This design was run with modified .lib files in place of the original ASAP7 PDK's. Gate delays, capacitances and power were changed (see the excerpt below), so these are not the results of the original ASAP7. The PDK's .lef, .gds and wire RC files are unchanged.

<file path="src/rtl/fifo_dest_if.sv">
// Handshake and status bundle between one destination-demux output and its FIFO.
// The consumer side (master) drives data and strobes; the FIFO (slave) returns data and flags.
interface fifo_dest_if #(
  parameter int DATA_W = 8,
  parameter int DEPTH  = 4
);
  localparam int CNT_W = $clog2(DEPTH) + 1;

  logic [DATA_W-1:0] datain;
  logic              push;
  logic              pop;
  logic [DATA_W-1:0] dataout;
  logic              valid_out;
  logic              fifo_full;
  logic              fifo_empty;
  logic              almost_full;
  logic              almost_empty;
  logic [CNT_W-1:0]  count;
  logic              fifo_error;

  modport master (
    output datain, push, pop,
    input  dataout, valid_out, fifo_full, fifo_empty,
    input  almost_full, almost_empty, count, fifo_error
  );

  modport slave (
    input  datain, push, pop,
    output dataout, valid_out, fifo_full, fifo_empty,
    output almost_full, almost_empty, count, fifo_error
  );
endinterface

</file>
<file path="src/rtl/fifo_dest.sv">
// Circular-buffer FIFO behind one destination-demux output, with a registered read port,
// occupancy/threshold flags and a sticky overflow/underflow error.
module fifo_dest #(
  parameter int DATA_W = 8,
  parameter int DEPTH  = 4,
  parameter int AF_THR = 3,
  parameter int AE_THR = 1
) (
  input logic        clk,
  input logic        reset_L,
  fifo_dest_if.slave bus
);
  localparam int PTR_W = $clog2(DEPTH);
  localparam int CNT_W = PTR_W + 1;
  localparam logic [CNT_W-1:0] C_DEPTH  = CNT_W'(DEPTH);
  localparam logic [CNT_W-1:0] C_AF_THR = CNT_W'(AF_THR);
  localparam logic [CNT_W-1:0] C_AE_THR = CNT_W'(AE_THR);
  localparam logic [CNT_W-1:0] CNT_ONE  = CNT_W'(1);
  localparam logic [PTR_W-1:0] PTR_ONE  = PTR_W'(1);

  logic [DATA_W-1:0] r_mem [DEPTH];
  logic [PTR_W-1:0]  r_wr_ptr;
  logic [PTR_W-1:0]  r_rd_ptr;
  logic [CNT_W-1:0]  r_count;
  logic [DATA_W-1:0] r_dataout;
  logic              r_valid;
  logic              r_error;

  logic w_not_empty;
  logic w_pop_acc;
  logic w_push_acc;
  logic w_err_evt;

  // A push into a full FIFO is still taken when a pop frees a slot on the same edge;
  // the pop never bypasses an empty FIFO, so an empty push+pop is push-only.
  always_comb begin
    w_not_empty = (r_count != '0);
    w_pop_acc   = bus.pop && w_not_empty;
    w_push_acc  = bus.push && ((r_count < C_DEPTH) || w_pop_acc);
    w_err_evt   = (bus.push && !w_push_acc) || (bus.pop && !w_not_empty);
  end

  always_ff @(posedge clk) begin
    if (w_push_acc && reset_L) begin
      r_mem[r_wr_ptr] <= bus.datain;
    end
  end

  always_ff @(posedge clk) begin
    if (!reset_L) begin
      r_wr_ptr  <= '0;
      r_rd_ptr  <= '0;
      r_count   <= '0;
      r_dataout <= '0;
      r_valid   <= 1'b0;
      r_error   <= 1'b0;
    end else begin
      r_valid <= w_pop_acc;
      if (w_push_acc) begin
        r_wr_ptr <= r_wr_ptr + PTR_ONE;
      end
      if (w_pop_acc) begin
        r_dataout <= r_mem[r_rd_ptr];
        r_rd_ptr  <= r_rd_ptr + PTR_ONE;
      end
      case ({w_push_acc, w_pop_acc})
        2'b10:   r_count <= r_count + CNT_ONE;
        2'b01:   r_count <= r_count - CNT_ONE;
        default: r_count <= r_count;
      endcase
      if (w_err_evt) begin
        r_error <= 1'b1;
      end
    end
  end

  assign bus.dataout      = r_dataout;
  assign bus.valid_out    = r_valid;
  assign bus.count        = r_count;
  assign bus.fifo_error   = r_error;
  assign bus.fifo_full    = (r_count == C_DEPTH);
  assign bus.fifo_empty   = (r_count == '0);
  assign bus.almost_full  = (r_count >= C_AF_THR);
  assign bus.almost_empty = (r_count <= C_AE_THR);
endmodule

</file>
<file path="src/flat_wrapper.sv">
// flat-port wrapper written by rule: the top's interface ports become plain ports
module fifo_dest_flat 
#(
  parameter int DATA_W = 8,
  parameter int DEPTH  = 4,
  parameter int AF_THR = 3,
  parameter int AE_THR = 1
)
  (clk, reset_L, bus_datain, bus_push, bus_pop, bus_dataout, bus_valid_out, bus_fifo_full, bus_fifo_empty, bus_almost_full, bus_almost_empty, bus_count, bus_fifo_error);
  fifo_dest_if #(.DATA_W(DATA_W), .DEPTH(DEPTH)) bus_i ();
  input logic clk;
  input logic reset_L;
  input wire logic [$bits(bus_i.datain)-1:0] bus_datain;
  input wire logic [$bits(bus_i.push)-1:0] bus_push;
  input wire logic [$bits(bus_i.pop)-1:0] bus_pop;
  output wire logic [$bits(bus_i.dataout)-1:0] bus_dataout;
  output wire logic [$bits(bus_i.valid_out)-1:0] bus_valid_out;
  output wire logic [$bits(bus_i.fifo_full)-1:0] bus_fifo_full;
  output wire logic [$bits(bus_i.fifo_empty)-1:0] bus_fifo_empty;
  output wire logic [$bits(bus_i.almost_full)-1:0] bus_almost_full;
  output wire logic [$bits(bus_i.almost_empty)-1:0] bus_almost_empty;
  output wire logic [$bits(bus_i.count)-1:0] bus_count;
  output wire logic [$bits(bus_i.fifo_error)-1:0] bus_fifo_error;
  assign bus_i.datain = bus_datain;
  assign bus_i.push = bus_push;
  assign bus_i.pop = bus_pop;
  assign bus_dataout = bus_i.dataout;
  assign bus_valid_out = bus_i.valid_out;
  assign bus_fifo_full = bus_i.fifo_full;
  assign bus_fifo_empty = bus_i.fifo_empty;
  assign bus_almost_full = bus_i.almost_full;
  assign bus_almost_empty = bus_i.almost_empty;
  assign bus_count = bus_i.count;
  assign bus_fifo_error = bus_i.fifo_error;
  fifo_dest #(.DATA_W(DATA_W), .DEPTH(DEPTH), .AF_THR(AF_THR), .AE_THR(AE_THR)) u_core (.clk(clk), .reset_L(reset_L), .bus(bus_i));
endmodule
</file>
<file path="config.mk">
export PLATFORM = asap7
export DESIGN_NAME = fifo_dest_flat
export DESIGN_NICKNAME = d
export VERILOG_FILES = /design/src/rtl/fifo_dest_if.sv /design/src/rtl/fifo_dest.sv /design/src/flat_wrapper.sv
export SDC_FILE = /design/constraint.sdc
export NUM_CORES = 1
export LEC_CHECK = 0
export ABC_AREA = 1
export BUFFER_PORTS_ARGS = -buffer_cell BUFx2_ASAP7_75t_R
export CAP_MARGIN = 20
export CORE_MARGIN = 1
export CORE_UTILIZATION = 53
export CORNER = TC
export DETAILED_ROUTE_END_ITERATION = 6
export GPL_ROUTABILITY_DRIVEN = 0
export GPL_TIMING_DRIVEN = 0
export HOLD_SLACK_MARGIN = 15.0
export PLACE_DENSITY_LB_ADDON = 0.2
export SLEW_MARGIN = 20
export SYNTH_ARGS = -nofsm -noshare
export SYNTH_HDL_FRONTEND = slang
export SYNTH_SLANG_ARGS = --single-unit
export TC_NLDM_LIB_FILES = /design/modified/asap7sc7p5t_AO_RVT_TT_nldm_211120.lib /design/modified/asap7sc7p5t_INVBUF_RVT_TT_nldm_220122.lib /design/modified/asap7sc7p5t_OA_RVT_TT_nldm_211120.lib /design/modified/asap7sc7p5t_SIMPLE_RVT_TT_nldm_211120.lib /design/modified/asap7sc7p5t_SEQ_RVT_TT_nldm_220123.lib
</file>
<file path="constraint.sdc">
# times in ps, capacitances in fF
create_clock -name clk -period 220 [get_ports clk]
set_input_delay 22 -clock clk [delete_from_list [all_inputs] [get_ports clk]]
set_output_delay 22 -clock clk [all_outputs]
set_load 3 [all_outputs]
</file>
<file path="asap7_excerpts/config.mk">
# Some lines of asap7/config.mk
# A value set with ?= is a default, which the design's own settings replace.
export DONT_USE_CELLS          = *x1p*_ASAP7* *xp*_ASAP7*
export DONT_USE_CELLS          += SDF* ICG*
export IO_PLACER_H             ?= M4
export IO_PLACER_V             ?= M5
export PLACE_DENSITY ?= 0.60
export MIN_ROUTING_LAYER       ?= M2
export MIN_CLK_ROUTING_LAYER   ?= M4
export MAX_ROUTING_LAYER       ?= M7
</file>
<file path="asap7_excerpts/tech.lef">
# Some lines of asap7/lef/asap7_tech_1x_201209.lef
LAYER M1
  TYPE ROUTING ;
  DIRECTION VERTICAL ;
  PITCH 0.036 ;
  WIDTH 0.018 ;
END M1
LAYER M2
  TYPE ROUTING ;
  DIRECTION HORIZONTAL ;
  WIDTH 0.018 ;
  PITCH 0.045 0.036 ;
END M2
LAYER M3
  TYPE ROUTING ;
  DIRECTION VERTICAL ;
  PITCH 0.036 ;
  WIDTH 0.018 ;
END M3
LAYER M4
  TYPE ROUTING ;
  DIRECTION HORIZONTAL ;
  PITCH 0.048 ;
  WIDTH 0.024 ;
END M4
LAYER M5
  TYPE ROUTING ;
  DIRECTION VERTICAL ;
  PITCH 0.048 ;
  WIDTH 0.024 ;
END M5
LAYER M6
  TYPE ROUTING ;
  DIRECTION HORIZONTAL ;
  PITCH 0.064 ;
  WIDTH 0.032 ;
END M6
LAYER M7
  TYPE ROUTING ;
  DIRECTION VERTICAL ;
  PITCH 0.064 ;
  WIDTH 0.032 ;
  TYPE ROUTING ;
  DIRECTION VERTICAL ;
END M7
# Some lines of asap7/lef/asap7sc7p5t_28_R_1x_220121a.lef
SITE asap7sc7p5t
  CLASS CORE ;
  SIZE 0.054 BY 0.270 ;
END asap7sc7p5t
</file>
<file path="asap7_excerpts/setRC.tcl">
# Some lines of asap7/setRC.tcl
# Resistance in kohm and capacitance in fF, per um of wire. Final timing uses extracted values instead.
set_layer_rc -layer M2 -resistance 4.62311E-02 -capacitance 1.84542E-01
set_layer_rc -layer M3 -resistance 3.63251E-02 -capacitance 1.53955E-01
set_layer_rc -layer M4 -resistance 2.03083E-02 -capacitance 1.89434E-01
set_layer_rc -layer M5 -resistance 1.93005E-02 -capacitance 1.71593E-01
set_layer_rc -layer M6 -resistance 1.18619E-02 -capacitance 1.76146E-01
set_layer_rc -layer M7 -resistance 1.25311E-02 -capacitance 1.47030E-01
set_wire_rc -signal -resistance 3.23151E-02 -capacitance 1.73323E-01
set_wire_rc -clock -resistance 5.13971E-02 -capacitance 1.44549E-01
</file>
<file path="asap7_excerpts/modified/cells.lib">
/* Modified .lib (not the original ASAP7 values) */
/* Excerpt of the modified library that the flow read. It holds, for a selection of cell families,
   the type with the most total area after synthesis of the first run. It also covers part of the
   worst setup path after layout of the first run. Some of that path's arcs have their delay table,
   with only the index points near the path's slews and loads. Of an arc's conditions, only those
   that set its delay on the path are kept. The other tables are samples, cut to their first index
   points. All files have the units and conditions of the first. Other cells, attributes and tables
   are omitted. */
/* /design/modified/asap7sc7p5t_AO_RVT_TT_nldm_211120.lib (modified) */
library (asap7sc7p5t_AO_RVT_TT_nldm_211120) {
  delay_model : table_lookup;
  capacitive_load_unit (1,ff);
  leakage_power_unit : "1pW";
  time_unit : "1ps";
  voltage_unit : "1V";
  nom_voltage : 0.7;
  lu_table_template (delay_template_7x7_x1) {
    variable_1 : input_net_transition;
    variable_2 : total_output_net_capacitance;
  }
  cell (AOI21x1_ASAP7_75t_R) {
    area : 0.11664;
    leakage_power () {
      value : 83.7929;
    }
    pin (Y) {
      direction : output;
      function : "(!A1 * !B) + (!A2 * !B)";
      timing () {
        related_pin : "A1";
        timing_sense : negative_unate;
        timing_type : combinational;
        cell_rise (delay_template_7x7_x1) {
          index_1 ("5, 10");
          index_2 ("0.36, 0.72");
          values ( \
            "8.96415, 10.6406", \
            "10.3324, 11.9929" \
          );
        }
      }
    }
    pin (A1) {
      direction : input;
      capacitance : 0.979018;
    }
    pin (A2) {
      direction : input;
      capacitance : 0.847694;
    }
    pin (B) {
      direction : input;
      capacitance : 0.998246;
    }
  }
}
/* /design/modified/asap7sc7p5t_INVBUF_RVT_TT_nldm_220122.lib (modified) */
library (asap7sc7p5t_INVBUF_RVT_TT_nldm_211120) {
  lu_table_template (delay_template_7x7_x1) {
    variable_1 : input_net_transition;
    variable_2 : total_output_net_capacitance;
  }
  cell (BUFx12f_ASAP7_75t_R) {
    area : 0.26244;
    leakage_power () {
      value : 712.134;
    }
    pin (Y) {
      direction : output;
      function : "A";
    }
    pin (A) {
      direction : input;
      capacitance : 2.17888;
    }
  }
  cell (BUFx6f_ASAP7_75t_R) {
    area : 0.1458;
    pin (Y) {
      direction : output;
      function : "A";
      timing () {
        related_pin : "A";
        timing_sense : positive_unate;
        timing_type : combinational;
        cell_rise (delay_template_7x7_x1) {
          index_1 ("10, 20, 40");
          index_2 ("2.88, 5.76, 11.52");
          values ( \
            "15.7631, 18.0829, 22.1712", \
            "18.9365, 21.2469, 25.3182", \
            "23.7219, 26.1031, 30.2191" \
          );
        }
      }
    }
    pin (A) {
      direction : input;
      capacitance : 1.11867;
    }
  }
  cell (INVx1_ASAP7_75t_R) {
    area : 0.04374;
    leakage_power () {
      value : 27.1142;
    }
    pin (Y) {
      direction : output;
      function : "!A";
      timing () {
        related_pin : "A";
        timing_sense : negative_unate;
        timing_type : combinational;
        cell_rise (delay_template_7x7_x1) {
          index_1 ("5, 10");
          index_2 ("0.72, 1.44");
          values ( \
            "7.73601, 11.0222", \
            "9.74328, 13.0098" \
          );
        }
      }
    }
    pin (A) {
      direction : input;
      capacitance : 0.440149;
    }
  }
}
/* /design/modified/asap7sc7p5t_OA_RVT_TT_nldm_211120.lib (modified) */
library (asap7sc7p5t_OA_RVT_TT_nldm_211120) {
  lu_table_template (delay_template_7x7_x1) {
    variable_1 : input_net_transition;
    variable_2 : total_output_net_capacitance;
  }
  power_lut_template (power_template_7x7_x1) {
    variable_1 : input_transition_time;
    variable_2 : total_output_net_capacitance;
  }
  cell (OAI21x1_ASAP7_75t_R) {
    area : 0.11664;
    leakage_power () {
      value : 110.667;
    }
    pin (Y) {
      direction : output;
      function : "(!A1 * !A2) + (!B)";
      timing () {
        related_pin : "A1";
        timing_sense : negative_unate;
        timing_type : combinational;
        cell_fall (delay_template_7x7_x1) {
          index_1 ("10, 20, 40");
          index_2 ("2.88, 5.76");
          values ( \
            "14.0868, 21.7573", \
            "16.2564, 24.0266", \
            "19.8651, 28.3533" \
          );
        }
      }
      timing () {
        related_pin : "B";
        timing_sense : negative_unate;
        timing_type : combinational;
        when : "(!A1 * A2)";
        cell_rise (delay_template_7x7_x1) {
          index_1 ("5, 10");
          index_2 ("0.72, 1.44, 2.88");
          values ( \
            "5.47183, 6.86493, 9.63275", \
            "7.07035, 8.57959, 11.2913" \
          );
        }
      }
      internal_power () {
        related_pin : "B";
        when : "(!A1 * A2)";
        rise_power (power_template_7x7_x1) {
          index_1 ("5, 10, 20");
          index_2 ("0.72, 1.44, 2.88");
          values ( \
            "0.302614, 0.305865, 0.311087", \
            "0.2938, 0.299686, 0.301826", \
            "0.289969, 0.291689, 0.298476" \
          );
        }
      }
    }
    pin (A1) {
      direction : input;
      capacitance : 0.789804;
    }
    pin (A2) {
      direction : input;
      capacitance : 0.676273;
    }
    pin (B) {
      direction : input;
      capacitance : 0.88799;
    }
  }
}
/* /design/modified/asap7sc7p5t_SIMPLE_RVT_TT_nldm_211120.lib (modified) */
library (asap7sc7p5t_SIMPLE_RVT_TT_nldm_211120) {
  lu_table_template (delay_template_7x7_x1) {
    variable_1 : input_net_transition;
    variable_2 : total_output_net_capacitance;
  }
  power_lut_template (power_template_7x7_x1) {
    variable_1 : input_transition_time;
    variable_2 : total_output_net_capacitance;
  }
  cell (AND3x1_ASAP7_75t_R) {
    area : 0.08748;
    leakage_power () {
      value : 55.418;
    }
    pin (Y) {
      direction : output;
      function : "(A * B * C)";
      timing () {
        related_pin : "A";
        timing_sense : positive_unate;
        timing_type : combinational;
        cell_rise (delay_template_7x7_x1) {
          index_1 ("10, 20");
          index_2 ("0.72, 1.44");
          values ( \
            "19.2552, 22.4338", \
            "21.634, 24.7213" \
          );
        }
      }
    }
    pin (A) {
      direction : input;
      capacitance : 0.495394;
    }
    pin (B) {
      direction : input;
      capacitance : 0.464533;
    }
    pin (C) {
      direction : input;
      capacitance : 0.463924;
    }
  }
  cell (NAND2x1_ASAP7_75t_R) {
    area : 0.08748;
    leakage_power () {
      value : 93.0602;
    }
    pin (Y) {
      direction : output;
      function : "(!A) + (!B)";
      internal_power () {
        related_pin : "B";
        rise_power (power_template_7x7_x1) {
          index_1 ("5, 10, 20");
          index_2 ("0.72, 1.44");
          values ( \
            "0.170628, 0.177415", \
            "0.163915, 0.169233", \
            "0.157274, 0.161321" \
          );
        }
      }
    }
    pin (A) {
      direction : input;
      capacitance : 1.00999;
    }
    pin (B) {
      direction : input;
      capacitance : 1.01014;
    }
  }
  cell (NAND2x2_ASAP7_75t_R) {
    area : 0.1458;
    pin (Y) {
      direction : output;
      function : "(!A) + (!B)";
      timing () {
        related_pin : "B";
        timing_sense : negative_unate;
        timing_type : combinational;
        cell_fall (delay_template_7x7_x1) {
          index_1 ("10, 20");
          index_2 ("1.44, 2.88, 5.76");
          values ( \
            "8.61136, 10.888, 15.2694", \
            "10.7814, 13.8056, 18.5964" \
          );
        }
      }
    }
    pin (A) {
      direction : input;
      capacitance : 1.96049;
    }
    pin (B) {
      direction : input;
      capacitance : 2.08031;
    }
  }
  cell (NOR2x1_ASAP7_75t_R) {
    area : 0.08748;
    leakage_power () {
      value : 68.9328;
    }
    pin (Y) {
      direction : output;
      function : "(!A * !B)";
    }
    pin (A) {
      direction : input;
      capacitance : 0.981333;
    }
    pin (B) {
      direction : input;
      capacitance : 0.996836;
    }
  }
  cell (NOR2x2_ASAP7_75t_R) {
    area : 0.1458;
    pin (Y) {
      direction : output;
      function : "(!A * !B)";
      timing () {
        related_pin : "B";
        timing_sense : negative_unate;
        timing_type : combinational;
        cell_rise (delay_template_7x7_x1) {
          index_1 ("10, 20, 40");
          index_2 ("1.44, 2.88, 5.76");
          values ( \
            "7.61604, 9.91252, 14.3602", \
            "9.56971, 12.3277, 16.7765", \
            "12.1835, 15.7817, 21.5207" \
          );
        }
      }
    }
    pin (A) {
      direction : input;
      capacitance : 1.89217;
    }
    pin (B) {
      direction : input;
      capacitance : 2.00981;
    }
  }
  cell (XOR2x2_ASAP7_75t_R) {
    area : 0.16038;
    leakage_power () {
      value : 215.365;
    }
    pin (Y) {
      direction : output;
      function : "(A * !B) + (!A * B)";
      timing () {
        related_pin : "A";
        timing_sense : positive_unate;
        timing_type : combinational;
        when : "!B";
        cell_rise (delay_template_7x7_x1) {
          index_1 ("5, 10, 20");
          index_2 ("1.44, 2.88");
          values ( \
            "22.8453, 26.7198", \
            "24.0417, 27.9135", \
            "26.26, 30.1138" \
          );
        }
      }
    }
    pin (A) {
      direction : input;
      capacitance : 0.810337;
    }
    pin (B) {
      direction : input;
      capacitance : 0.855387;
    }
  }
}
/* /design/modified/asap7sc7p5t_SEQ_RVT_TT_nldm_220123.lib (modified) */
library (asap7sc7p5t_SEQ_RVT_TT_nldm_220123) {
  lu_table_template (delay_template_7x7) {
    variable_1 : input_net_transition;
    variable_2 : total_output_net_capacitance;
  }
  power_lut_template (passive_power_template_7x1) {
    variable_1 : input_transition_time;
  }
  cell (DFFHQNx1_ASAP7_75t_R) {
    area : 0.2916;
    leakage_power () {
      value : 234.332;
    }
    pin (QN) {
      direction : output;
      function : "IQN";
      timing () {
        related_pin : "CLK";
        timing_sense : non_unate;
        timing_type : rising_edge;
        cell_rise (delay_template_7x7) {
          index_1 ("20, 40");
          index_2 ("0.72, 1.44");
          values ( \
            "51.8696, 56.7494", \
            "57.2704, 62.1524" \
          );
        }
      }
    }
    pin (CLK) {
      direction : input;
      capacitance : 0.356052;
      internal_power () {
        when : "(!D * !QN)";
        fall_power (passive_power_template_7x1) {
          index_1 ("5, 10");
          values ( \
            "0.31561, 0.313723" \
          );
        }
      }
    }
    pin (D) {
      direction : input;
      capacitance : 0.419117;
    }
    ff (IQN,IQNN) {
      clocked_on : "CLK";
      next_state : "!D";
    }
  }
}
</file>
The following results are with the modified .lib, not the original.
# [Use of the excerpt's cells after synthesis of the first run]
[synth_cells_by_type] cell="DFFHQNx1" n=49 total_area_um2=14.288
[synth_cells_by_type] cell="OAI21x1" n=39 total_area_um2=4.549
[synth_cells_by_type] cell="NAND2x1" n=41 total_area_um2=3.587
[synth_cells_by_type] cell="NOR2x1" n=33 total_area_um2=2.887
[synth_cells_by_type] cell="AOI21x1" n=15 total_area_um2=1.750
[synth_cells_by_type] cell="BUFx12f" n=4 total_area_um2=1.050
[synth_cells_by_type] cell="BUFx6f" n=6 total_area_um2=0.875
[synth_cells_by_type] cell="INVx1" n=20 total_area_um2=0.875
[synth_cells_by_type] cell="AND3x1" n=8 total_area_um2=0.700
[synth_cells_by_type] cell="NAND2x2" n=3 total_area_um2=0.437
[synth_cells_by_type] cell="XOR2x2" n=2 total_area_um2=0.321
[synth_cells_by_type] cell="NOR2x2" n=1 total_area_um2=0.146
[synth_cells_by_type] cell="other types (10)" n=43 total_area_um2=4.476
[synth_cells_by_type] cell="total" n=264 total_area_um2=35.940

# [Worst setup path after layout of the first run, arc by arc]
# Loads are pin plus wire capacitance. Wire resistance can move a delay away from a plain table lookup.
[layout_path_start] kind="register to register" launch_clk_at_ps=48.0
[layout_path_arcs] cell="DFFHQNx1" pins="CLK -> QN" edges="rise -> rise" input_wire_delay_ps=0.0 input_slew_ps=31.4 output_load_fF=1.27 cell_delay_ps=58.7 t_out_ps=106.7
[layout_path_arcs] cell="BUFx6f" pins="A -> Y" edges="rise -> rise" input_wire_delay_ps=0.1 input_slew_ps=23.0 output_load_fF=4.17 cell_delay_ps=20.6 t_out_ps=127.4
[layout_path_arcs] cell="OAI21x1" pins="A1 -> Y" edges="rise -> fall" input_wire_delay_ps=0.2 input_slew_ps=10.6 output_load_fF=5.40 cell_delay_ps=20.7 t_out_ps=148.2
[layout_path_arcs] cell="NOR2x2" pins="B -> Y" edges="fall -> rise" input_wire_delay_ps=0.6 input_slew_ps=37.6 output_load_fF=2.29 cell_delay_ps=13.9 t_out_ps=162.6
[layout_path_arcs] cell="AND3x1" pins="A -> Y" edges="rise -> rise" input_wire_delay_ps=0.2 input_slew_ps=16.9 output_load_fF=1.14 cell_delay_ps=22.7 t_out_ps=185.6
[layout_path_arcs] cell="BUFx6f" pins="A -> Y" edges="rise -> rise" input_wire_delay_ps=0.0 input_slew_ps=14.1 output_load_fF=10.05 cell_delay_ps=21.7 t_out_ps=207.3
[layout_path_arcs] cell="BUFx12f" pins="A -> Y" edges="rise -> rise" input_wire_delay_ps=1.9 input_slew_ps=20.3 output_load_fF=11.62 cell_delay_ps=21.1 t_out_ps=230.3
[layout_path_arcs] cell="NAND2x2" pins="B -> Y" edges="rise -> fall" input_wire_delay_ps=2.5 input_slew_ps=16.0 output_load_fF=1.04 cell_delay_ps=9.1 t_out_ps=241.9
[layout_path_arcs] cell="OAI21x1" pins="B -> Y" edges="fall -> rise" input_wire_delay_ps=0.1 input_slew_ps=9.8 output_load_fF=0.68 cell_delay_ps=6.9 t_out_ps=248.9
[layout_capture] arrival_ps=248.9 required_time_ps=257.7 path_slack_ps=8.7

The following results are with the modified .lib, not the original.
==> results of run 1 <==
-- worst reg2reg max path: stages, from the launching register on --
cell,delay [ps]
DFFHQNx1,59
BUFx6f,21
OAI21x1,21
NOR2x2,14
AND3x1,23
BUFx6f,22
BUFx12f,23
NAND2x2,12
OAI21x1,7
-- worst paths after layout --
path	startpoint	end	slack (ps)	depth (start not counted)
worst max register to register	u_core.bus.count[2]	u_core.r_mem[0][3]	9	8
worst min register to register	u_core.r_mem[0][7]	u_core.r_mem[0][7]	46	1
worst max-delay path	u_core.bus.count[2]	u_core.r_mem[0][3]	9	8
worst min-delay path	bus_datain[0]	u_core.r_mem[1][0]	22	5
-- sequential cells by signal (all words and copies together), names as in the netlist --
signal,flops
u_core.bus.valid_out,1
u_core.bus.fifo_error,1
u_core.bus.dataout,8
u_core.r_mem,32
u_core.bus.count,3
u_core.r_rd_ptr,2
u_core.r_wr_ptr,2
-- routing by layer --
layer / up-vias / global-route usage (%)
M3: 84 / 15.47
M6: 0 / 0
M2: 1260 / 16.55
M7: - / 0
M1: 991 / -
M5: 0 / 1.626
M4: 18 / 2.444
-- cell families (layout without fill, tap and decap cells) --
kind of cell | count (synthesis) | in the layout | synth area share [%]
compound gates | 78 | 78 | 25.11
buf+inv | 41 | 114 | 10.10
xor+xnor | 2 | 2 | 0.8925
flops | 49 | 49 | 39.76
simple gates | 94 | 94 | 24.14
-- Yosys cell counts --
cell       n  share of area (%)
AND2x2     5                1.2
AND3x1     8                1.9
AO21x1    12                2.9
AOI211x1   2               0.97
AOI21x1   15                4.9
AOI221x1   3                1.7
BUFx12f    4                2.9
BUFx2      7                1.4
BUFx3      2               0.49
BUFx6f     6                2.4
DFFHQNx1  49                 40
INVx1     20                2.4
INVx2      1               0.16
INVx4      1               0.24
NAND2x1   41                 10
NAND2x2    3                1.2
NOR2x1    33                8.0
NOR2x2     1               0.41
NOR3x1     3                1.3
OA21x2     7                2.0
OAI21x1   39                 13
XOR2x2     2               0.89
-- cell type report --
type,count,share of cell area (%)
flip-flops and latches,49,32.90
clock buffers,5,0.8392
plain buffers,18,5.841
well taps,60,4.028
repair buffers,66,12.02
inverters,22,2.383
clock inverters,3,0.5035
multi-input cells,174,41.49
-- per-stage QoR --
step	hold WS [ps]	util, %	area (sq um)
final	22.46	65.33	43.43
after global routing	19.78	65.33	43.43
after CTS	15.11	63.68	42.34
after detailed placement	47.16	59.76	39.73
after global placement	46.93	59.76	39.73
after floorplan	20.27	-	35.94
-- layout by cell type (no fill, tap or decap) --
cell type	Yosys	final
BUFx2	7	61
DFFHQNx1	49	49
NAND2x1	41	41
OAI21x1	39	39
NOR2x1	33	33
INVx1	20	20
BUFx3	2	15
AOI21x1	15	15
AO21x1	12	12
BUFx6f	6	9
AND3x1	8	8
OA21x2	7	7
AND2x2	5	5
BUFx12f	4	4
INVx4	1	3
NAND2x2	3	3
AOI221x1	3	3
NOR3x1	3	3
INVx2	1	2
AOI211x1	2	2
XOR2x2	2	2
NOR2x2	1	1
-- report_power, final --
part | switching (mW) | internal (mW)
combinational | 0.250 | 0.190
sequential | 0.0755 | 0.255
clock | 0.0697 | 0.0206
-- timing repair --
item / in CTS / in global routing
setup buffers: 4 / 11
resized for setup: 1 / 1
endpoints found under the setup margin: 9 / 9
hold endpoints to repair: 38 / 1
hold buffers: 22 / 1
pin swaps: 2 / 4
==> metrics.cfg, run 1 <==
[status]
status = finished clean

[floorplanning]
die_y_um = 10.23
core-area_sq_um = 66.48
die_w_um = 10.23
row_count = 30
initial_core_util_pct = 54.06
dieArea_sq_um = 104.7
ioPinCount = 29

[logic_synthesis]
syn-cell-area_sq_um = 35.94
synthCells = 264
ys_seq_area_share_pct = 39.76
syn_nets = 276
ys_warn_count = 1
avgSynthCellArea_sq_um = 0.1361
ys_ff_latch = 49
synth.distinct_cells = 22

[placement]
dpl.hpwl_um = 424.2
pre_cts_ws_ps = -8.929
dp_cells = 352
portBuffers = 28

[grt]
overflow = 0
grt_first_pass_wirelength_um = 977
grt_usage_pct = 7.454
grt_pass1_vias = 2181
grt_max_degree = 16

[sta]
post-route-min-period_ps = 211.3
setup_tns_ps = 0
maxSlewHeadroom_pct = 73.34
setup_viol = 0
hold_viol = 0
grt_setup_unrepaired = false
final.setup.worst_slack_ps = 8.720
fmax_mhz = 4733
clock_skew_ps = 6.147
min_period_over_period_pct = 96.04
tightest_slew_ps = 85.31
slew_violations = 0

[route]
route.detailed.drc = 0
drt_pass1_iterations = 2
wl_m3_um = 292
ant_nets = 0
initialDrtViolationCount = 40
dr_wl_m4_um = 44
wl_m2_um = 235
vias = 2353
post_drt_wl_per_cell_um = 1.481
top_layer = M5
drt_wl_total_um = 588
viasPerCell = 5.927

[worst_setup_path]
path_class = flop to flop
worst_path_largest_cell_delay_ps = 59
end_kind = flop
path_cells = BUFx6f -> OAI21x1 -> NOR2x2 -> AND3x1 -> BUFx6f -> BUFx12f -> NAND2x2 -> OAI21x1
slowest_stage = DFFHQNx1
worstPathRequired_ps = 258
critical_path_arrival_ps = 249
critPathTopFamily = buffers and inverters
worstSetupStartpointType = flop
path_max_fanout = 10
cp_num_buf_inv = 3

[pwr]
powerDensity_mw_per_mm2 = 19810
p_leak_nw = 34.98
vdd_drop_max_mv = 4.525
fin_total_pwr_mw = 0.8605

[cts]
cts_sinks = 49
cts_root_buffer = BUFx2
cts_tree = done
clk_path_buf_depth = 2
clock_latency_ps = 51
cts_buffers = 5
h-tree-depth = 2
path_clk_slew_ps = 37

[flow_run]
maxCapViolCount = 0

[final_layout]
fin_cells = 397
drive_gt1_share_pct = 33.23
finalNetCount = 348
num_antenna_cells = 0
multiInputGateArea_sq_um = 18.02
area_delta_synth_final_pct = 20.85
register_area_sq_um = 14.29
n_fill_cell = 363

[hold_path]
hold_class = input port to flop

Note: power is estimated with default switching activity, not from simulation.
==> inputs of run 2 (changes only) <==
--- a/config.mk
+++ b/config.mk
@@ -8,9 +8,11 @@
 export ABC_AREA = 1
 export BUFFER_PORTS_ARGS = -buffer_cell BUFx2_ASAP7_75t_R
 export CAP_MARGIN = 20
+export CORE_ASPECT_RATIO = 1.25
 export CORE_MARGIN = 1
 export CORE_UTILIZATION = 53
 export CORNER = TC
+export CTS_CLUSTER_DIAMETER = 40
 export DETAILED_ROUTE_END_ITERATION = 6
 export GPL_ROUTABILITY_DRIVEN = 0
 export GPL_TIMING_DRIVEN = 0
==> constraint.sdc (replaced) <==
# times in ps, capacitances in fF
create_clock -name clk -period 190 [get_ports clk]
set_input_delay 19 -clock clk [delete_from_list [all_inputs] [get_ports clk]]
set_output_delay 19 -clock clk [all_outputs]
set_load 3 [all_outputs]
The following results are with the modified .lib, not the original.
==> metrics.cfg, run 2 (same netlist as run 1, synthesis figures left out) <==
[final_layout]
area_delta_synth_final_pct = 34.93  ; was 20.85%
drive_gt1_share_pct = 45.98  ; was 33.23%
layout_commonest_cell = BUFx2  ; unchanged
layout_common_cells = 51 x BUFx2, 49 x DFFHQNx1, 39 x OAI21x1  ; was 61 x BUFx2, 49 x DFFHQNx1, 41 x NAND2x1
largest_reg_flops = 32  ; unchanged
num_antenna_cells = 0  ; unchanged
regMostFlops = u_core.r_mem  ; unchanged
finalNetCount = 360  ; was 348

[cts]
cts_buffers = 5  ; unchanged
cts_sinks = 49  ; unchanged
h-tree-depth = 2  ; unchanged
path_clk_slew_ps = 34  ; was 37 ps
cts_tree = done  ; unchanged
clock_latency_ps = 50  ; was 51 ps
clk_path_buf_depth = 2  ; unchanged
cts_root_buffer = BUFx2  ; unchanged

[worst_setup_path]
crit_top_cell = NOR2x1
critical_path_arrival_ps = 256  ; was 249 ps
worstPathRequired_ps = 233  ; was 258 ps
reg2reg_slack_ps = -22  ; was 9 ps
path_class = flop to flop  ; unchanged
slowest_stage = DFFHQNx1  ; unchanged
path_cells = NAND2x2 -> OAI21x1 -> BUFx6f -> XOR2x2 -> INVx2 -> NOR2x1 -> NOR2x1  ; was BUFx6f -> OAI21x1 -> NOR2x2 -> AND3x1 -> BUFx6f -> BUFx12f -> NAND2x2 -> OAI21x1
worstSetupStartpointType = flop  ; unchanged
worst_path_largest_cell_delay_ps = 74  ; was 59 ps
end_kind = flop  ; unchanged
path_max_fanout = 4  ; was 10

[sta]
min_period_over_period_pct = 111.7  ; was 96.04%
maxSlewHeadroom_pct = 72.57  ; was 73.34%
post-route-min-period_ps = 212.3  ; was 211.3 ps
slew_violations = 0  ; unchanged
grt_setup_unrepaired = true  ; was false
setup_viol = 51  ; was 0
final.setup.worst_slack_ps = -22.25  ; was 8.720 ps
hold_viol = 0  ; unchanged
fmax_mhz = 4711  ; was 4733 MHz
whs_ps = 19.53  ; was 22.46 ps
tightest_slew_ps = 87.77  ; was 85.31 ps
clock_skew_ps = 4.481  ; was 6.147 ps

[grt]
grt_max_degree = 14  ; was 16
grt_usage_pct = 8.371  ; was 7.454%
grt_first_pass_wirelength_mm = 1.106  ; was 977 um
overflow = 0  ; unchanged
grt_pass1_vias = 2434  ; was 2181

[floorplanning]
dieArea_sq_um = 104.9  ; was 104.7 sq um
core-area_sq_um = 64.95  ; was 66.48 sq um
row_count = 33  ; was 30
die_w_um = 9.365  ; was 10.23 um
die_y_um = 11.21  ; was 10.23 um
ioPinCount = 29  ; unchanged
initial_core_util_pct = 55.33  ; was 54.06%

[route]
drt_wl_total_um = 690  ; was 588 um
route.detailed.drc = 0  ; unchanged
post_drt_wl_per_cell_um = 1.667  ; was 1.481 um
viasPerCell = 5.944  ; was 5.927
drt_pass1_iterations = 2  ; unchanged
ant_nets = 0  ; unchanged
vias = 2461  ; was 2353
initialDrtViolationCount = 14  ; was 40

[placement]
dpl.hpwl_um = 431.6  ; was 424.2 um
portBuffers = 28  ; unchanged

[status]
violations = setup timing
status = finished with violations  ; was finished clean

[pwr]
fin_total_pwr_mw = 1.068  ; was 0.8605 mW
p_leak_nw = 44.07  ; was 34.98 nW
powerDensity_mw_per_mm2 = 22020  ; was 19810 mW/mm^2
vdd_drop_max_mv = 5.115  ; was 4.525 mV

[flow_run]
maxCapViolCount = 0  ; unchanged

[hold_path]
hold_class = input port to flop  ; unchanged

run 2: cell types whose count changed in the layout (fill, tap and decap cells not counted), sizes merged:
cell  delta
BUF     +13
INV      -2
run 2: critical path, delay by kind of cell, from the launching register on:
family	cells	cell delay, ps
xor gates and xnor gates	1	32
DFF	1	74
buffers and inverters	2	34
and+or+nand+nor	3	44
AOI/OAI and AO/OA	1	20
run 2: metal layers:
layer	wire length [um]	up-vias	global-route usage [%]
M7	0	-	0
M2	250	1337	16.52
M6	0	0	0
M3	380	96	19.51
M5	15	0	1.882
M4	45	14	2.189
M1	-	1014	-
run 2: final cells by class:
cell class / instances / area, sq um
clock inverter: 1 / 0.04374
multi-input combinational: 174 / 19.96
timing repair buffer: 79 / 7.975
buffer: 17 / 2.610
clock buffer: 6 / 0.5395
tap: 66 / 1.925
fill: 311 / 16.46
inverter: 22 / 1.152
sequential: 49 / 14.29
run 2: power by group:
group | leakage (nW) | switching [mW] | internal (mW)
sequential | 11.3 | 0.0860 | 0.296
clock | 0.518 | 0.0763 | 0.0308
combinational | 32.2 | 0.320 | 0.260
total | 44.1 | 0.482 | 0.586
run 2: repair_timing:
action,CTS,global route
pin swaps,15,9
gates resized for setup,54,21
endpoints found under the hold margin,40,0
setup endpoints to repair,51,53
hold buffers,21,0
setup buffers,22,5
gates cloned,1,3
run 2: per-stage QoR:
stage | std cells | TNS (ps) | cell area [sq um] | utilization [%] | setup slack (ps)
3_5_place_dp | 358 | -1338 | 40.12 | 61.77 | -32.81
6_report | 414 | -639.5 | 48.49 | 74.66 | -22.25
3_3_place_gp | 358 | -1304 | 40.12 | 61.77 | -33.06
4_1_cts | 407 | -600.2 | 47.04 | 72.41 | -17.70
5_1_grt | 414 | -1086 | 48.49 | 74.66 | -27.78
2_1_floorplan | 264 | -594.5 | 36.16 | - | -16.45
run 2: worst paths after layout:
path,to,start,depth (start not counted)
worst max-delay path,u_core.bus.count[2],u_core.bus.count[0],7
worst min-delay path,u_core.bus.count[2],bus_push,6
worst max register to register,u_core.bus.count[2],u_core.bus.count[0],7
worst min register to register,u_core.r_mem[0][7],u_core.r_mem[0][7],1
==> inputs of run 3 (changes only) <==
--- a/config.mk
+++ b/config.mk
@@ -10,7 +10,7 @@
 export CAP_MARGIN = 20
 export CORE_ASPECT_RATIO = 1.25
 export CORE_MARGIN = 1
-export CORE_UTILIZATION = 53
+export CORE_UTILIZATION = 55
 export CORNER = TC
 export CTS_CLUSTER_DIAMETER = 40
 export DETAILED_ROUTE_END_ITERATION = 6
@@ -18,7 +18,6 @@
 export GPL_TIMING_DRIVEN = 0
 export HOLD_SLACK_MARGIN = 15.0
 export PLACE_DENSITY_LB_ADDON = 0.2
-export SLEW_MARGIN = 20
 export SYNTH_ARGS = -nofsm -noshare
 export SYNTH_HDL_FRONTEND = slang
 export SYNTH_SLANG_ARGS = --single-unit
==> constraint.sdc (replaced) <==
# times in ps, capacitances in fF
create_clock -name clk -period 245 [get_ports clk]
set_input_delay 24.5 -clock clk [delete_from_list [all_inputs] [get_ports clk]]
set_output_delay 24.5 -clock clk [all_outputs]
set_load 3 [all_outputs]
The following results are with the modified .lib, not the original.
==> metrics.cfg, run 3 (same netlist as run 1, synthesis figures left out) <==
[sta]
whs_ps = 19.26  ; was 19.53 ps
hold_viol = 0  ; unchanged
tightest_slew_ps = 82.78  ; was 87.77 ps
fmax_mhz = 4347  ; was 4711 MHz
min_period_over_period_pct = 93.89  ; was 111.7%
post-route-min-period_ps = 230.0  ; was 212.3 ps
grt_setup_unrepaired = false  ; was true
setup_tns_ps = 0  ; was -639.5 ps
clock_skew_ps = 4.741  ; was 4.481 ps
final.setup.worst_slack_ps = 14.97  ; was -22.25 ps
setup_viol = 0  ; was 51
maxSlewHeadroom_pct = 74.13  ; was 72.57%
slew_violations = 0  ; unchanged

[route]
ant_nets = 0  ; unchanged
vias = 2223  ; was 2461
post_drt_wl_per_cell_um = 1.513  ; was 1.667 um
dr_wl_m4_um = 28  ; was 45 um
route.detailed.drc = 0  ; unchanged
wl_m3_um = 305  ; was 380 um
viasPerCell = 5.759  ; was 5.944
drt_pass1_iterations = 4  ; was 2
drt_wl_total_um = 584  ; was 690 um
wl_m2_um = 232  ; was 250 um
initialDrtViolationCount = 11  ; was 14

[grt]
overflow = 0  ; unchanged
grt_first_pass_wirelength_um = 990  ; was 1.106 mm
grt_max_degree = 15  ; was 14
grt_usage_pct = 7.619  ; was 8.371%
grt_pass1_vias = 2228  ; was 2434

[placement]
portBuffers = 28  ; unchanged
dpl.hpwl_um = 428.8  ; was 431.6 um
pre_cts_ws_ps = 15.59  ; was -32.81 ps
dp_cells = 358  ; unchanged

[pwr]
net-switching-power_mw = 0.3439  ; was 0.4820 mW
clkPwrFrac_pct = 12.1  ; was 10.0%
seqPwrFrac_pct = 39.3  ; was 35.7%
combPwrFrac_pct = 48.6  ; was 54.2%
p_leak_nw = 32.64  ; was 44.07 nW
powerDensity_mw_per_mm2 = 17900  ; was 22020 mW/mm^2
p_int_mw = 0.4092  ; was 0.5859 mW
vdd_drop_max_mv = 4.090  ; was 5.115 mV
swShare_pct = 45.66  ; was 45.13%

[final_layout]
regMostFlops = u_core.r_mem  ; unchanged
drive_gt1_share_pct = 29.38  ; was 45.98%
layout_common_cells = 60 x BUFx2, 49 x DFFHQNx1, 41 x NAND2x1  ; was 51 x BUFx2, 49 x DFFHQNx1, 39 x OAI21x1
finalNetCount = 331  ; was 360
fin_cells = 386  ; was 414
num_antenna_cells = 0  ; unchanged
largest_reg_flops = 32  ; unchanged
layout_commonest_cell = BUFx2  ; unchanged
area_delta_synth_final_pct = 17.04  ; was 34.93%
fin_util_pct = 65.73  ; was 74.66%

[status]
status = finished clean  ; was finished with violations

[cts]
cts_tree = done  ; unchanged
clock_latency_ps = 51  ; was 50 ps
cts_sinks = 49  ; unchanged
path_clk_slew_ps = 33  ; was 34 ps
cts_setup_buffers = 0  ; was 22
h-tree-depth = 2  ; unchanged
cts_buffers = 5  ; unchanged
cts_root_buffer = BUFx2  ; unchanged
cts_resized = 0  ; was 54
clk_path_buf_depth = 2  ; unchanged

[worst_setup_path]
worst_path_largest_cell_delay_ps = 73  ; was 74 ps
path_max_fanout = 10  ; was 4
end_kind = flop  ; unchanged
cp_num_buf_inv = 1  ; was 2
worstPathRequired_ps = 284  ; was 233 ps
slowest_stage = DFFHQNx1  ; unchanged
reg2regPathDepth = 5  ; was 7
startpoint = u_core.bus.count[0]  ; unchanged
cp_num_cells = 5  ; was 7
worstSetupStartpointType = flop  ; unchanged
critical_path_arrival_ps = 269  ; was 256 ps
path_class = flop to flop  ; unchanged
path_cells = NAND2x2 -> OAI21x1 -> BUFx3 -> AO21x1 -> NOR2x1  ; was NAND2x2 -> OAI21x1 -> BUFx6f -> XOR2x2 -> INVx2 -> NOR2x1 -> NOR2x1
critPathTopFamily = flip-flops  ; unchanged
reg2reg_from = u_core.bus.count[0]  ; unchanged

[floorplanning]
core-area_sq_um = 63.99  ; was 64.95 sq um
row_count = 33  ; unchanged
die_w_um = 9.230  ; was 9.365 um
dieArea_sq_um = 101.9  ; was 104.9 sq um
ioPinCount = 29  ; unchanged
die_y_um = 11.04  ; was 11.21 um
initial_core_util_pct = 56.16  ; was 55.33%

[flow_run]
maxCapViolCount = 0  ; unchanged

[hold_path]
hp-start = reset_L  ; was bus_push
min_path_cells = 4  ; was 6
hold_class = input port to flop  ; unchanged

## run 3: cell types whose count changed in the layout (fill, tap and decap cells not counted), sizes merged
cell	previous run	this run
BUF	102	74
## run 3: worst reg2reg max path, stage delays in order (launching register included)
cell and delay (ps):
DFFHQNx1 73, NAND2x2 31, OAI21x1 32, BUFx3 39, AO21x1 35, NOR2x1 9
## run 3: layout make-up
| type | instances | area, sq um |
|---|---|---|
| plain buffers | 19 | 2.610 |
| clock buffers | 7 | 0.6561 |
| clock inverters | 1 | 0.04374 |
| fillers | 363 | 21.93 |
| inverters | 22 | 1.021 |
| multi-input cells | 174 | 18.02 |
| flip-flops and latches | 49 | 14.29 |
| well taps | 66 | 1.925 |
| repair buffers | 48 | 3.499 |
## run 3: final timing paths
path,end,slack (ps)
setup / recovery,u_core.bus.dataout[4],15
hold reg to reg,u_core.r_mem[0][7],45
hold / removal,u_core.bus.fifo_error,19
setup reg to reg,u_core.bus.dataout[4],15
## run 3: repair_timing
item	in CTS	in global routing
hold buffers	20	0
endpoints found under the setup margin	0	0
hold endpoints to repair	38	0
## run 3: metrics by stage
step	power (mW)	instance area, sq um
finish	0.7531	42.06
CTS	0.7602	42.06
detailed placement	0.6703	39.91
global route	0.7927	42.06
floorplan	0.6007	35.94
global placement	0.6642	39.91
## run 3: power groups by stage
stage	clock network (mW)	registers (mW)	logic (mW)
2_1_floorplan	0	0.295	0.306
3_3_place_gp	0	0.303	0.362
3_5_place_dp	0	0.304	0.366
4_1_cts	0.0925	0.297	0.371
5_1_grt	0.0982	0.305	0.390
6_report	0.0908	0.296	0.366
## run 3: per-layer routing
layer,up-vias,part of all wire (%),GRT usage (%)
M3,70,52,16.75
M5,0,2.9,2.367
M1,957,-,-
M7,-,0,0
M2,1180,40,15.64
M6,0,0,0
M4,16,4.8,2.017
